File: src/rtl/gpu_video_timing_gen.sv
// Raster timing generator: walks x/y counters through active, porch and sync regions
// and registers sync, active, coordinate and line/frame strobes decoded from next-state counters.
module gpu_video_timing_gen #(
  parameter int H_ACTIVE  = 640,
  parameter int H_FP      = 16,
  parameter int H_SYNC    = 96,
  parameter int H_BP      = 48,
  parameter int V_ACTIVE  = 480,
  parameter int V_FP      = 10,
  parameter int V_SYNC    = 2,
  parameter int V_BP      = 33,
  parameter int HSYNC_POL = 0,
  parameter int VSYNC_POL = 0,
  localparam int H_TOTAL  = H_ACTIVE + H_FP + H_SYNC + H_BP,
  localparam int V_TOTAL  = V_ACTIVE + V_FP + V_SYNC + V_BP,
  localparam int HW       = $clog2(H_TOTAL),
  localparam int VW       = $clog2(V_TOTAL)
) (
  input  logic          clk_in,
  input  logic          rst_n,
  input  logic          pix_en,
  output logic          hsync,
  output logic          vsync,
  output logic          active,
  output logic [HW-1:0] x,
  output logic [VW-1:0] y,
  output logic          line_start,
  output logic          frame_start
);

  if (H_ACTIVE < 1 || H_FP < 1 || H_SYNC < 1 || H_BP < 1 ||
      V_ACTIVE < 1 || V_FP < 1 || V_SYNC < 1 || V_BP < 1) begin : g_bad_timing
    $fatal(1, "gpu_video_timing_gen: every timing parameter must be >= 1");
  end
  if ((HSYNC_POL != 0 && HSYNC_POL != 1) || (VSYNC_POL != 0 && VSYNC_POL != 1)) begin : g_bad_pol
    $fatal(1, "gpu_video_timing_gen: sync polarities must be 0 or 1");
  end

  localparam logic [HW-1:0] H_LAST     = HW'(H_TOTAL - 1);
  localparam logic [VW-1:0] V_LAST     = VW'(V_TOTAL - 1);
  localparam logic [HW-1:0] H_ACT_END  = HW'(H_ACTIVE);
  localparam logic [HW-1:0] H_SYNC_BEG = HW'(H_ACTIVE + H_FP);
  localparam logic [HW-1:0] H_SYNC_END = HW'(H_ACTIVE + H_FP + H_SYNC);
  localparam logic [VW-1:0] V_ACT_END  = VW'(V_ACTIVE);
  localparam logic [VW-1:0] V_SYNC_BEG = VW'(V_ACTIVE + V_FP);
  localparam logic [VW-1:0] V_SYNC_END = VW'(V_ACTIVE + V_FP + V_SYNC);
  localparam logic          HS_ON      = 1'(HSYNC_POL);
  localparam logic          VS_ON      = 1'(VSYNC_POL);

  logic [HW-1:0] r_x;
  logic [VW-1:0] r_y;
  logic          r_hsync;
  logic          r_vsync;
  logic          r_active;
  logic          r_line_start;
  logic          r_frame_start;

  logic [HW-1:0] w_x_nxt;
  logic [VW-1:0] w_y_nxt;
  logic          w_hsync_nxt;
  logic          w_vsync_nxt;
  logic          w_active_nxt;
  logic          w_line_start_nxt;
  logic          w_frame_start_nxt;

  // Next raster position: x wraps at end of line and carries into y.
  always_comb begin
    w_x_nxt = r_x;
    w_y_nxt = r_y;
    if (pix_en) begin
      if (r_x == H_LAST) begin
        w_x_nxt = {HW{1'b0}};
        if (r_y == V_LAST) begin
          w_y_nxt = {VW{1'b0}};
        end else begin
          w_y_nxt = r_y + VW'(1);
        end
      end else begin
        w_x_nxt = r_x + HW'(1);
        w_y_nxt = r_y;
      end
    end else begin
      w_x_nxt = r_x;
      w_y_nxt = r_y;
    end
  end

  // Region decode on the next position so the registered outputs line up with x/y.
  always_comb begin
    w_active_nxt      = (w_x_nxt < H_ACT_END) && (w_y_nxt < V_ACT_END);
    w_hsync_nxt       = ((w_x_nxt >= H_SYNC_BEG) && (w_x_nxt < H_SYNC_END)) ? HS_ON : ~HS_ON;
    w_vsync_nxt       = ((w_y_nxt >= V_SYNC_BEG) && (w_y_nxt < V_SYNC_END)) ? VS_ON : ~VS_ON;
    w_line_start_nxt  = pix_en && (w_x_nxt == {HW{1'b0}});
    w_frame_start_nxt = w_line_start_nxt && (w_y_nxt == {VW{1'b0}});
  end

  // State and output registers; reset parks on the last pixel of the frame.
  always_ff @(posedge clk_in) begin
    if (!rst_n) begin
      r_x           <= H_LAST;
      r_y           <= V_LAST;
      r_active      <= 1'b0;
      r_hsync       <= ~HS_ON;
      r_vsync       <= ~VS_ON;
      r_line_start  <= 1'b0;
      r_frame_start <= 1'b0;
    end else begin
      r_x           <= w_x_nxt;
      r_y           <= w_y_nxt;
      r_active      <= w_active_nxt;
      r_hsync       <= w_hsync_nxt;
      r_vsync       <= w_vsync_nxt;
      r_line_start  <= w_line_start_nxt;
      r_frame_start <= w_frame_start_nxt;
    end
  end

  assign x           = r_x;
  assign y           = r_y;
  assign active      = r_active;
  assign hsync       = r_hsync;
  assign vsync       = r_vsync;
  assign line_start  = r_line_start;
  assign frame_start = r_frame_start;

endmodule
File: config.mk
export PLATFORM = ihp-sg13g2
export DESIGN_NAME = gpu_video_timing_gen
export DESIGN_NICKNAME = d
export VERILOG_FILES = /design/src/rtl/gpu_video_timing_gen.sv
export SDC_FILE = /design/constraint.sdc
export NUM_CORES = 1
export LEC_CHECK = 0
export BUFFER_PORTS_ARGS = -buffer_cell sg13g2_buf_1
export CAP_MARGIN = 20
export CORE_MARGIN = 24
export CORE_UTILIZATION = 45
export CTS_CLUSTER_SIZE = 4
export DETAILED_ROUTE_END_ITERATION = 6
export PLACE_DENSITY = 0.68
export SKIP_CTS_REPAIR_TIMING = 1
export SLEW_MARGIN = 20
export SYNTH_ARGS = -nofsm -noshare
export SYNTH_HDL_FRONTEND = slang
export SYNTH_SLANG_ARGS = --single-unit
export TNS_END_PERCENT = 5
File: constraint.sdc
create_clock -name clk_in -period 1.25 [get_ports clk_in]
set_input_delay 0.125 -clock clk_in [delete_from_list [all_inputs] [get_ports clk_in]]
set_output_delay 0.125 -clock clk_in [all_outputs]
set_load 0.01 [all_outputs]
; After elaboration in Yosys (flattened, before gate mapping)
; Index checks and enable logic that the tools add are counted.
; W data, S select, Z words.
[totals]
regBits = 25
inputBits = 3
out_inout_bits = 25
elab_cells = 31
[classes]
n_addsub = 2
order_cmp = 6
eq_ne = 2
mux = 7
reduce_logical = 7
[ops]
columns = cell, n
row1 = $mux W10, 5
row2 = $add A10 B1 Y10 const B, 2
row3 = $eq A10 B10 Y1 const B, 2
row4 = $logic_not A10 Y1, 2
row5 = $lt A10 B10 Y1 const B, 2
row6 = $lt A10 B9 Y1 const B, 2
row7 = $ge A10 B10 Y1 const B, 1
row8 = $ge A10 B9 Y1 const B, 1
row9 = $logic_and A1 B1 Y1, 5
row10 = $mux W1, 2

; Longest topological paths before layout
; Gate-level depths: netlist of the first run.
[logic_depth]
depth_word = 7
depth_mapped = 7
depth_no_buf = 6

; Worst setup path after synthesis of the first run
; No wires, ideal clock.
[synth_path]
path_kind = register to register
startpoint = register r_x[4] (netlist: x[4])
endpoint = register r_frame_start (netlist: frame_start)
setup_time_ns = 0.120
t_arrival_ns = 1.227
t_required_ns = 1.130
path_slack_ns = -0.098
path_stages_with_launch = 8
path_buffers = 1
period_less_slack_ns = 1.348
cell_sequence = dfrbpq_1 nor2b_2 and4_1 buf_8 and4_2 nand3_1 a221oi_1 and4_1
[synth_via]
elab_chain_len = 6
word_cells_on_any_way = 10
cone_classes = add/sub (1) / eq/ne (1) / mux (4) / reduce/logical (4)
[synth_lines]
columns = element, line_no
row1 = from (decl), 50  ; logic [HW-1:0] r_x;
row2 = from (signal assigned), 108  ; r_x <= w_x_nxt;
row3 = $add A10 B1 Y10 / $eq A10 B10 Y1 (equally long branches), "79, 71"
row4 = $mux W10, 71  ; if (r_x == H_LAST) begin
row5 = $mux W10, 70  ; if (pix_en) begin
row6 = $logic_not A10 Y1, 93  ; w_line_start_nxt = pix_en && (w_x_nxt == {HW{1'b0}});
row7 = $logic_and A1 B1 Y1, 93
row8 = $logic_and A1 B1 Y1 *, 94  ; w_frame_start_nxt = w_line_start_nxt && (w_y_nxt == {VW{1'b0}});
row9 = to (signal assigned), 114  ; r_frame_start <= w_frame_start_nxt;
row10 = to (decl), 56  ; logic r_frame_start;
; Mark *: on every way between the ends. The rest lies on a longest branch, timed or not.
; A chain may end at the register's enable or synchronous reset.

; Worst setup path in the final report of the first run
[layout_path]
startpoint = register r_x[1] (netlist: x[1])
endpoint = register r_vsync (netlist: vsync)
[layout_via]
elab_chain_len = 6
word_cells_on_any_way = 7
cone_classes = order compare (2) / eq/ne (1) / mux (3) / reduce/logical (1)
[layout_lines]
columns = element, line_no
row1 = $eq A10 B10 Y1 *, 71
row2 = $mux W10 *, 71
row3 = $mux W10 *, 70
row4 = $ge A10 B9 Y1 / $lt A10 B9 Y1 (equally long branches), 92  ; w_vsync_nxt = ((w_y_nxt >= V_SYNC_BEG) && (w_y_nxt < V_SYNC_END)) ? VS_ON : ~VS_ON;
row5 = $logic_and A1 B1 Y1 *, 92
row6 = $mux W1 *, 92
row7 = to (signal assigned), 104  ; r_vsync <= ~VS_ON;
row8 = to (signal assigned), 112  ; r_vsync <= w_vsync_nxt;
row9 = to (decl), 53  ; logic r_vsync;
; Marks and branches as above.

==> key figures, run 1 <==
Critical path
  – CP required: 1.33 ns
  – Worst Setup Start Kind: register
  – Worst Setup Path Type: reg -> reg
  – Crit end category: register
  – WP data arrival: 1.33 ns
  – CP Max Fanout: 8

GRT
  – Antenna violations before repair: 0
  – Vias in the first global route: 1316
  – GRT Total Usage: 4.626%
  – First-pass GRT wire length: 7970 um
  – Largest net degree at the start of global routing: 9
  – Grt total ovfl: 0

Power
  – Peak supply drop: 0.003901 V
  – P_leak: 146.4 nW
  – Total power per unit cell area: 585.0 nW/um2

Min path
  – Min-delay worst type: in -> reg

Outcome
  – Status: completed

Place
  – Post-DP HPWL: 4001 um
  – Port Buffer Count: 27
  – Worst slack at placement: 0.04549 ns
  – Placer Congestion: 0.4804

Route
  – DR WL/cell: 21.13 um
  – Final WL: 5008 um
  – Residual DRC: 0
  – Total number of vias: 1315
  – Vias per inst: 5.549
  – 1st-iter DRT viols: 114
  – ANT nets after route: 0
  – First-pass DRT Iterations: 4

Logic synthesis
  – Mean Syn Cell Area: 16.58 um2
  – Flops & latches, synth: 25
  – Sequential share of the synthesized area: 48.91%
  – Number of synthesis warnings: 1
  – Syn Std Cell Area: 2504 um2
  – Distinct cells, synth: 31
  – Post-Syn Instances: 151

STA
  – Max-fanout violation count: 0
  – Worst Tran Pin Value: 0.2108 ns
  – Tmin final: 1.249 ns
  – Fin. max-slew vios: 0
  – Final period util: 99.90%
  – Max_slew headroom: 91.59%
  – Setup Skew: 0.003599 ns
  – Max Clk Rate: 800.8 MHz
  – Endpoints failing setup: 0
  – Final hold slack: 0.1399 ns
  – RSZ-0062 raised after global routing: true
  – Worst setup margin: 0.001214 ns
  – Final Hold Fails: 0

CTS
  – Max clock buf depth: 2
  – Num CTS Buffers: 5
  – Worst-path clk slew: 0.05 ns
  – Clock sink count: 25
  – CTS Root Cell: buf_4
  – TritonCTS clock tree: built
  – H-tree levels: 2
  – Worst skew pair latency: 0.20 ns

Floorplan
  – Die Span Y: 122.6 um
  – Core area: 5343 um2
  – IO Pins: 28
  – Starting Density: 46.86%
  – Die ar.: 15030 um2
  – Die Wd: 122.6 um
  – Cell Rows: 19
  – Num tapcells: 0

Cells and area
  – Share of cells above drive strength 1: 10.97%
  – Synth-to-Final Area Change: 26.81%
  – Inserted Diodes: 0
  – Fin nets: 239

Flow run
  – Max Cap Viol: 0
cells in the mapped netlist, drive strengths merged:
| library cell | count | area share (%) |
|---|---|---|
| buf | 4 | 2.8 |
| nand3 | 7 | 2.5 |
| nand3b | 3 | 1.5 |
| and2 | 4 | 1.4 |
| xnor2 | 6 | 3.5 |
| inv | 6 | 1.3 |
| nand4 | 10 | 4.3 |
| a21o | 3 | 1.5 |
| a221oi | 1 | 0.58 |
| mux2 | 1 | 0.72 |
| and3 | 4 | 2.0 |
| nor3 | 5 | 1.8 |
| or3 | 2 | 1.1 |
| nor4 | 2 | 0.87 |
| nand2b | 2 | 0.72 |
| dfrbpq | 25 | 49 |
| a21oi | 8 | 2.9 |
| nor2b | 1 | 0.51 |
| or2 | 4 | 1.6 |
| xor2 | 5 | 2.9 |
| tiehi | 1 | 0.29 |
| and4 | 4 | 2.5 |
| o21ai | 11 | 4.0 |
| nor2 | 19 | 5.9 |
| nand2 | 13 | 3.8 |
cells in the final DEF (no fill, tap or decap), types with 3 or more instances in the layout:
cell,count
buf_1,55
tiehi,25
dfrbpq_1,20
nor2_1,16
nand2_1,12
o21ai_1,11
nand4_1,10
inv_1,9
a21oi_1,8
nand3_1,7
xnor2_1,6
nor3_1,5
xor2_1,5
buf_4,5
dfrbpq_2,5
and3_1,4
nor2_2,3
and2_1,3
nand3b_1,3
a21o_1,3
routing by layer:
metal / wire length (um) / share of wire, % / global-route usage [%] / vias up
Metal1: - / - / - / 699
Metal3: 2262 / 45 / 7.308 / 24
Metal4: 113 / 2.3 / 0 / 0
Metal2: 2632 / 53 / 11.69 / 592
Metal5: 0 / 0 / 0 / -
final timing paths:
| check | start | end | slack [ns] | cells after the start |
|---|---|---|---|---|
| worst max-delay path | x[1] | vsync | 0.001 | 8 |
| worst min-delay path | rst_n | x[0] | 0.14 | 2 |
| worst max register to register | x[1] | vsync | 0.001 | 8 |
| worst min register to register | x[3] | x[3] | 0.37 | 2 |
cells by family (layout without fill, tap and decap cells):
kind of cell	after synthesis	count (layout)	share of synthesized area, %
muxes	1	1	0.7246
other	1	25	0.2899
buffers and inverters	10	72	4.058
DFF	25	25	48.91
and+or+nand+nor	80	80	30.65
AOI/OAI and AO/OA	23	23	8.986
xor gates and xnor gates	11	11	6.377
area by class of cell:
| class | count | area [um2] |
|---|---|---|
| fillers | 306 | 2168 |
| flip-flops and latches | 25 | 1234 |
| multi-input cells | 115 | 1198 |
| repair buffers | 58 | 440.9 |
| tie cells | 25 | 181.4 |
| clock buffers | 5 | 72.58 |
| inverters | 6 | 32.66 |
| clock inverters | 3 | 16.33 |
critical path, cell delays in order, from the launching register on:
cell	delay (ns)
dfrbpq_1	0.19
and4_2	0.20
and2_2	0.14
buf_2	0.10
buf_8	0.08
nand4_1	0.13
nand3_1	0.11
or2_1	0.11
nand3b_1	0.08
through the flow:
| step | area (um2) | utilization, % | TNS (ns) | instances | power [W] |
|---|---|---|---|---|---|
| 6_report | 3175 | 59.42 | 0 | 237 | 0.001858 |
| 5_1_grt | 3175 | 59.42 | -0.3456 | 237 | 0.001957 |
| 4_1_cts | 3123 | 58.44 | 0 | 234 | 0.001856 |
| 3_5_place_dp | 3034 | 56.77 | 0 | 226 | 0.001521 |
| 3_3_place_gp | 3034 | 56.77 | 0 | 226 | 0.001514 |
| 2_1_floorplan | 2687 | - | -0.01008 | 175 | 0.001420 |
sequential cells by signal, indices dropped and copies added (netlist names):
| name | cells |
|---|---|
| active | 1 |
| x | 10 |
| line_start | 1 |
| frame_start | 1 |
| y | 10 |
| vsync | 1 |
| hsync | 1 |
power by group:
part	switching, W	internal [W]
clock	0.000178	0.000155
sequential	0.0000257	0.00112
combinational	0.000224	0.000154
total	0.000428	0.00143
No activity file was read; power rests on OpenSTA's default activity.
==> inputs of run 2 (changes only) <==
--- a/config.mk
+++ b/config.mk
@@ -7,11 +7,12 @@
 export LEC_CHECK = 0
 export BUFFER_PORTS_ARGS = -buffer_cell sg13g2_buf_1
 export CAP_MARGIN = 20
+export CORE_ASPECT_RATIO = 0.9
 export CORE_MARGIN = 24
 export CORE_UTILIZATION = 45
 export CTS_CLUSTER_SIZE = 4
 export DETAILED_ROUTE_END_ITERATION = 6
-export PLACE_DENSITY = 0.68
+export PLACE_DENSITY = 0.66
 export SKIP_CTS_REPAIR_TIMING = 1
 export SLEW_MARGIN = 20
 export SYNTH_ARGS = -nofsm -noshare
==> constraint.sdc (replaced) <==
create_clock -name clk_in -period 1.2 [get_ports clk_in]
set_input_delay 0.12 -clock clk_in [delete_from_list [all_inputs] [get_ports clk_in]]
set_output_delay 0.12 -clock clk_in [all_outputs]
set_load 0.01 [all_outputs]
==> run 2 against run 1 <==
  * The flow now finishes with violations (setup timing)
  * Combinational power rose by 6.1%
  * Highest routed layer unchanged
  * Total power is 4.2% higher
  * Worst setup slack got worse by 0.040 ns
  * Flip-flop and latch count did not move
==> key figures, run 2 (same netlist as run 1, synthesis figures left out) <==
Outcome
  – Status: complete, but fails checks
  – Failing checks: setup timing

GRT
  – Antenna violations before repair: 0 (unchanged)
  – Grt total ovfl: 0 (unchanged)
  – GRT Total Usage: 4.978% (+0.35 points)
  – First-pass GRT wire length: 8380 um (+5.1%)
  – Largest net degree at the start of global routing: 9 (unchanged)
  – Vias in the first global route: 1366 (+3.8%)

CTS
  – H-tree levels: 2 (unchanged)
  – Max clock buf depth: 2 (unchanged)
  – CTS Root Cell: buf_4
  – Num CTS Buffers: 5 (unchanged)
  – Clock sink count: 25 (unchanged)
  – Worst-path clk slew: 0.05 ns (about the same)
  – TritonCTS clock tree: built
  – Worst skew pair latency: 0.19 ns (about the same)

Power
  – Net Sw Frac: 22.65% (-0.39 points)
  – Total Power: 0.001937 W (+4.2%)
  – P_leak: 141.7 nW (-3.3%)
  – Internal Power: 0.001498 W (+4.8%)
  – Peak supply drop: 0.009802 V (+150%)
  – Clock power frac: 17.6% (-0.3 points)
  – Total power per unit cell area: 590.0 nW/um2 (+0.85%)
  – Switching power total: 0.0004386 W (+2.5%)
  – Sequential power share: 61.7% (about the same)
  – Logic gate share of total power: 20.8% (+0.4 points)

Route
  – Vias per inst: 5.478 (-1.3%)
  – Metal4 WL: 146 um (+29%)
  – Metal2 WL: 2644 um (+0.46%)
  – Metal3 wire length: 2358 um (+4.2%)
  – DR WL/cell: 20.68 um (-2.1%)
  – First-pass DRT Iterations: 4 (unchanged)
  – Residual DRC: 0 (unchanged)
  – Final WL: 5149 um (+2.8%)
  – ANT nets after route: 0 (unchanged)
  – 1st-iter DRT viols: 72 (-37%)
  – Total number of vias: 1364 (+3.7%)

STA
  – Final hold slack: 0.2052 ns (+0.06536 ns)
  – Max-fanout violation count: 0 (unchanged)
  – Worst setup margin: -0.03892 ns (-0.04013 ns)
  – Endpoints failing setup: 1 (+1)
  – Max Clk Rate: 807.2 MHz (+0.80%)
  – Setup Skew: 0.004792 ns (+0.001193 ns)
  – Fin. max-slew vios: 0 (unchanged)
  – Tmin final: 1.239 ns (-0.009871 ns)
  – Max_slew headroom: 92.47% (+0.87 points)
  – Worst Tran Pin Value: 0.1889 ns (-0.02191 ns)
  – RSZ-0062 raised after global routing: true
  – Final Hold Fails: 0 (unchanged)
  – Final period util: 103.2% (+3.3 points)

Critical path
  – Worst Setup Start Kind: register
  – CP Max Fanout: 5 (-3)
  – Worst Setup Path Type: reg -> reg
  – CP required: 1.27 ns (-0.06 ns)
  – Crit end category: register
  – WP data arrival: 1.31 ns (-0.02 ns)

Cells and area
  – Most common cell after layout, fill and taps aside: buf_1
  – Inserted Diodes: 0 (unchanged)
  – Share of cells above drive strength 1: 14.06% (+3.1 points)
  – Synth-to-Final Area Change: 31.09%
  – Fin nets: 251 (+5.0%)
  – Commonest cells after routing, fill and taps aside: buf_1 (63), tiehi (25), dfrbpq_1 (20)
  – Fill cells: 286 (-6.5%)

Floorplan
  – IO Pins: 28 (unchanged)
  – Num tapcells: 0 (unchanged)
  – Cell Rows: 18 (-1)
  – Die Span Y: 118.8 um (-3.1%)
  – Starting Density: 47.03% (+0.18 points)
  – Die ar.: 15040 um2 (about the same)
  – Core area: 5323 um2 (-0.37%)
  – Die Wd: 126.6 um (+3.3%)

Flow run
  – Max Cap Viol: 0 (unchanged)

Place
  – Post-DP HPWL: 4293 um (+7.3%)
  – Port Buffer Count: 27 (unchanged)
  – Placer Congestion: 0.5116 (+6.5%)

Min path
  – Min-delay worst type: in -> reg
-- run 2: cell types whose count changed in the layout (fill, tap and decap cells not counted), sizes merged --
cell and delta:
buf +12
-- run 2: final timing paths --
kind / from / cells past startpoint / slack [ns] / endpoint
setup / recovery: x[2] / 6 / -0.04 / frame_start
hold / removal: rst_n / 3 / 0.21 / y[0]
setup reg to reg: x[2] / 6 / -0.04 / frame_start
hold reg to reg: x[9] / 2 / 0.41 / active
-- run 2: worst max-delay path: stages (launching register included) --
cell,delay (ns)
dfrbpq_1,0.19
and4_2,0.21
and2_2,0.14
and4_2,0.20
nand3_1,0.09
a221oi_1,0.14
and4_1,0.16
-- run 2: metrics by stage --
stage | cell area [um2] | cells | setup slack (ns) | setup TNS [ns] | utilization, %
2_1_floorplan | 2687 | 175 | -0.06008 | -0.06008 | -
3_3_place_gp | 3103 | 236 | -0.002081 | -0.002588 | 58.28
3_5_place_dp | 3103 | 236 | -0.04255 | -0.1032 | 58.28
4_1_cts | 3192 | 244 | -0.06663 | -0.2097 | 59.95
5_1_grt | 3282 | 249 | -0.09116 | -0.5177 | 61.66
6_report | 3282 | 249 | -0.03892 | -0.03892 | 61.66
-- run 2: final cells by class --
class	count	area, um2	area share (%)
Sequential cell	25	1234	37.59
Multi-Input combinational cell	115	1219	37.15
Timing Repair Buffer	70	526.2	16.03
Tie cell	25	181.4	5.528
Clock buffer	5	72.58	2.211
Inverter	6	32.66	0.9950
Clock inverter	3	16.33	0.4975
-- run 2: power by group through the flow --
stage	logic (W)	registers, W	clock network (W)
4_1_cts	0.000387	0.00119	0.000355
3_5_place_dp	0.000386	0.00121	0
3_3_place_gp	0.000380	0.00121	0
5_1_grt	0.000451	0.00120	0.000385
2_1_floorplan	0.000242	0.00124	0
6_report	0.000402	0.00119	0.000340
-- run 2: per-layer routing --
metal	share of wire, %	track usage, %
Metal4	2.8	0
Metal2	51	12.75
Metal3	46	7.746
Metal5	0	0
==> inputs of run 3 (changes only) <==
--- a/config.mk
+++ b/config.mk
@@ -13,6 +13,7 @@
 export CTS_CLUSTER_SIZE = 4
 export DETAILED_ROUTE_END_ITERATION = 6
 export PLACE_DENSITY = 0.66
+export REMOVE_ABC_BUFFERS = 1
 export SKIP_CTS_REPAIR_TIMING = 1
 export SLEW_MARGIN = 20
 export SYNTH_ARGS = -nofsm -noshare
==> run 3 against run 2 <==
  * The run still ends with setup timing unresolved
  * Register-to-register slack worse by 0.02 ns
  * Sequential power hardly changed
  * Highest routed layer unchanged
  * Critical endpoint unchanged
  * Largest power group unchanged
  * Maximum frequency is 1.3% lower
  * Largest cell class unchanged
  * Routed wire length is 1.7% higher
  * First-iteration DRC count is 28% lower
==> key figures, run 3 (same netlist as run 1, synthesis figures left out) <==
Power
  – Clock power frac: 17.4% (-0.2 points)
  – Switching power total: 0.0004494 W (+2.4%)
  – Peak supply drop: 0.005345 V (-45%)
  – Total power per unit cell area: 594.7 nW/um2 (+0.79%)
  – Internal Power: 0.001511 W (+0.88%)
  – Net Sw Frac: 22.92% (+0.27 points)
  – Logic gate share of total power: 22.1% (+1.3 points)
  – P_leak: 137.4 nW (-3.0%)
  – Total Power: 0.001960 W (+1.2%)
  – Sequential power share: 60.5% (-1.2 points)

Route
  – 1st-iter DRT viols: 52 (-28%)
  – Metal2 WL: 2707 um (+2.4%)
  – DR WL/cell: 20.86 um (+0.88%)
  – Metal3 wire length: 2348 um (-0.42%)
  – Metal4 WL: 181 um (+24%)
  – ANT nets after route: 0 (unchanged)
  – Vias per inst: 5.434 (-0.80%)
  – Residual DRC: 0 (unchanged)
  – Total number of vias: 1364 (unchanged)
  – First-pass DRT Iterations: 4 (unchanged)
  – Final WL: 5236 um (+1.7%)

Critical path
  – Worst Setup Path Type: reg -> reg
  – CP peak stage delay: 0.21 ns (about the same)
  – Slowest cell on the critical path: and4_2
  – Worst Setup Start Kind: register
  – CP required: 1.28 ns (about the same)
  – WP data arrival: 1.34 ns (+0.03 ns)
  – Crit end category: register
  – Worst R2R Path Depth: 7 (+1)
  – Crit-path cells: and4_2 > and2_2 > buf_1 > nand2_1 > or2_2 > a21o_1 > and4_1
  – CP Max Fanout: 6 (+1)

STA
  – Tmin final: 1.256 ns (+0.01673 ns)
  – Setup Skew: 0.006070 ns (+0.001277 ns)
  – Final period util: 104.6% (+1.4 points)
  – Max-fanout violation count: 0 (unchanged)
  – Worst setup margin: -0.05564 ns (-0.01673 ns)
  – Worst Tran Pin Value: 0.2130 ns (+0.02410 ns)
  – Final Hold Fails: 0 (unchanged)
  – Max_slew headroom: 91.50% (-0.96 points)
  – Fin. max-slew vios: 0 (unchanged)
  – RSZ-0062 raised after global routing: true
  – Endpoints failing setup: 5 (+4)
  – Final hold slack: 0.09497 ns (-0.1103 ns)
  – Max Clk Rate: 796.4 MHz (-1.3%)

Outcome
  – Status: complete, but fails checks
  – Failing checks: setup timing

GRT
  – Largest net degree at the start of global routing: 9 (unchanged)
  – Antenna violations before repair: 0 (unchanged)
  – Grt total ovfl: 0 (unchanged)
  – First-pass GRT wire length: 8078 um (-3.6%)
  – Vias in the first global route: 1354 (-0.88%)
  – GRT Total Usage: 4.815% (-0.16 points)

Place
  – Placer Congestion: 0.5140 (+0.47%)
  – Port Buffer Count: 27 (unchanged)
  – Post-DP HPWL: 4137 um (-3.6%)
  – Post-DP Area: 3117 um2 (+0.47%)

Floorplan
  – Die ar.: 15040 um2 (unchanged)
  – Die Span Y: 118.8 um (unchanged)
  – Die Wd: 126.6 um (unchanged)
  – Core area: 5323 um2 (unchanged)
  – Num tapcells: 0 (unchanged)
  – Cell Rows: 18 (unchanged)
  – IO Pins: 28 (unchanged)
  – Starting Density: 47.03% (unchanged)

CTS
  – Num CTS Buffers: 5 (unchanged)
  – CTS Root Cell: buf_4
  – Max clock buf depth: 2 (unchanged)
  – H-tree levels: 2 (unchanged)
  – Worst skew pair latency: 0.19 ns (about the same)
  – TritonCTS clock tree: built
  – Worst-path clk slew: 0.05 ns (about the same)
  – Clock sink count: 25 (unchanged)

Flow run
  – Max Cap Viol: 0 (unchanged)

Cells and area
  – Commonest cells after routing, fill and taps aside: buf_1 (61), dfrbpq_1 (25), tiehi (25)
  – Inserted Diodes: 0 (unchanged)
  – Final Cell Area: 3297 um2 (+0.44%)
  – Post-layout util: 61.93% (+0.27 points)
  – Synth-to-Final Area Change: 31.67%
  – Most common cell after layout, fill and taps aside: buf_1
  – Fin nets: 253 (+0.80%)
  – Share of cells above drive strength 1: 12.75% (-1.3 points)

Min path
  – Min-delay worst type: in -> reg
  – WHS Path Cells: 2 (-1)
run 3: metal layers:
layer	GRT usage, %	part of all wire (%)	vias to the layer above
Metal5	0	0	-
Metal2	11.90	52	611
Metal4	0.03116	3.5	0
Metal3	7.793	45	27
Metal1	-	-	726
run 3: final cells by class:
type	instances	area (um2)
clock inverter	3	16.33
inverter	6	32.66
multi-input combinational	115	1198
tie	25	181.4
sequential	25	1225
fill	306	2027
clock buffer	5	72.58
timing repair buffer	72	571.5
run 3: worst paths after layout:
check	startpoint	end	slack [ns]
worst max register to register	x[1]	frame_start	-0.06
worst min register to register	x[1]	x[1]	0.40
worst max-delay path	x[1]	frame_start	-0.06
worst min-delay path	rst_n	x[9]	0.09
run 3: through the flow:
stage                     setup slack (ns)  instances  setup TNS, ns
after floorplan                    -0.1937        171        -0.3134
after global placement            -0.03146        240       -0.03146
after detailed placement          -0.03909        240       -0.04562
after CTS                         -0.06858        248        -0.2110
after global routing               -0.1262        251        -0.7717
final                             -0.05564        251        -0.1539
run 3: critical path, delay by kind of cell, from the launching register on:
kind | cells | cell delay [ns]
AND/OR/NAND/NOR | 5 | 0.78
buffers and inverters | 1 | 0.07
flip-flops | 1 | 0.18
AO/OA/AOI/OAI | 1 | 0.11
run 3: power by group through the flow:
stage               registers [W]  logic (W)  clock network [W]
global placement          0.00120   0.000392                  0
finish                    0.00119   0.000433           0.000342
floorplan                 0.00123   0.000198                  0
detailed placement        0.00120   0.000396                  0
CTS                       0.00119   0.000398           0.000353
global route              0.00119   0.000486           0.000383
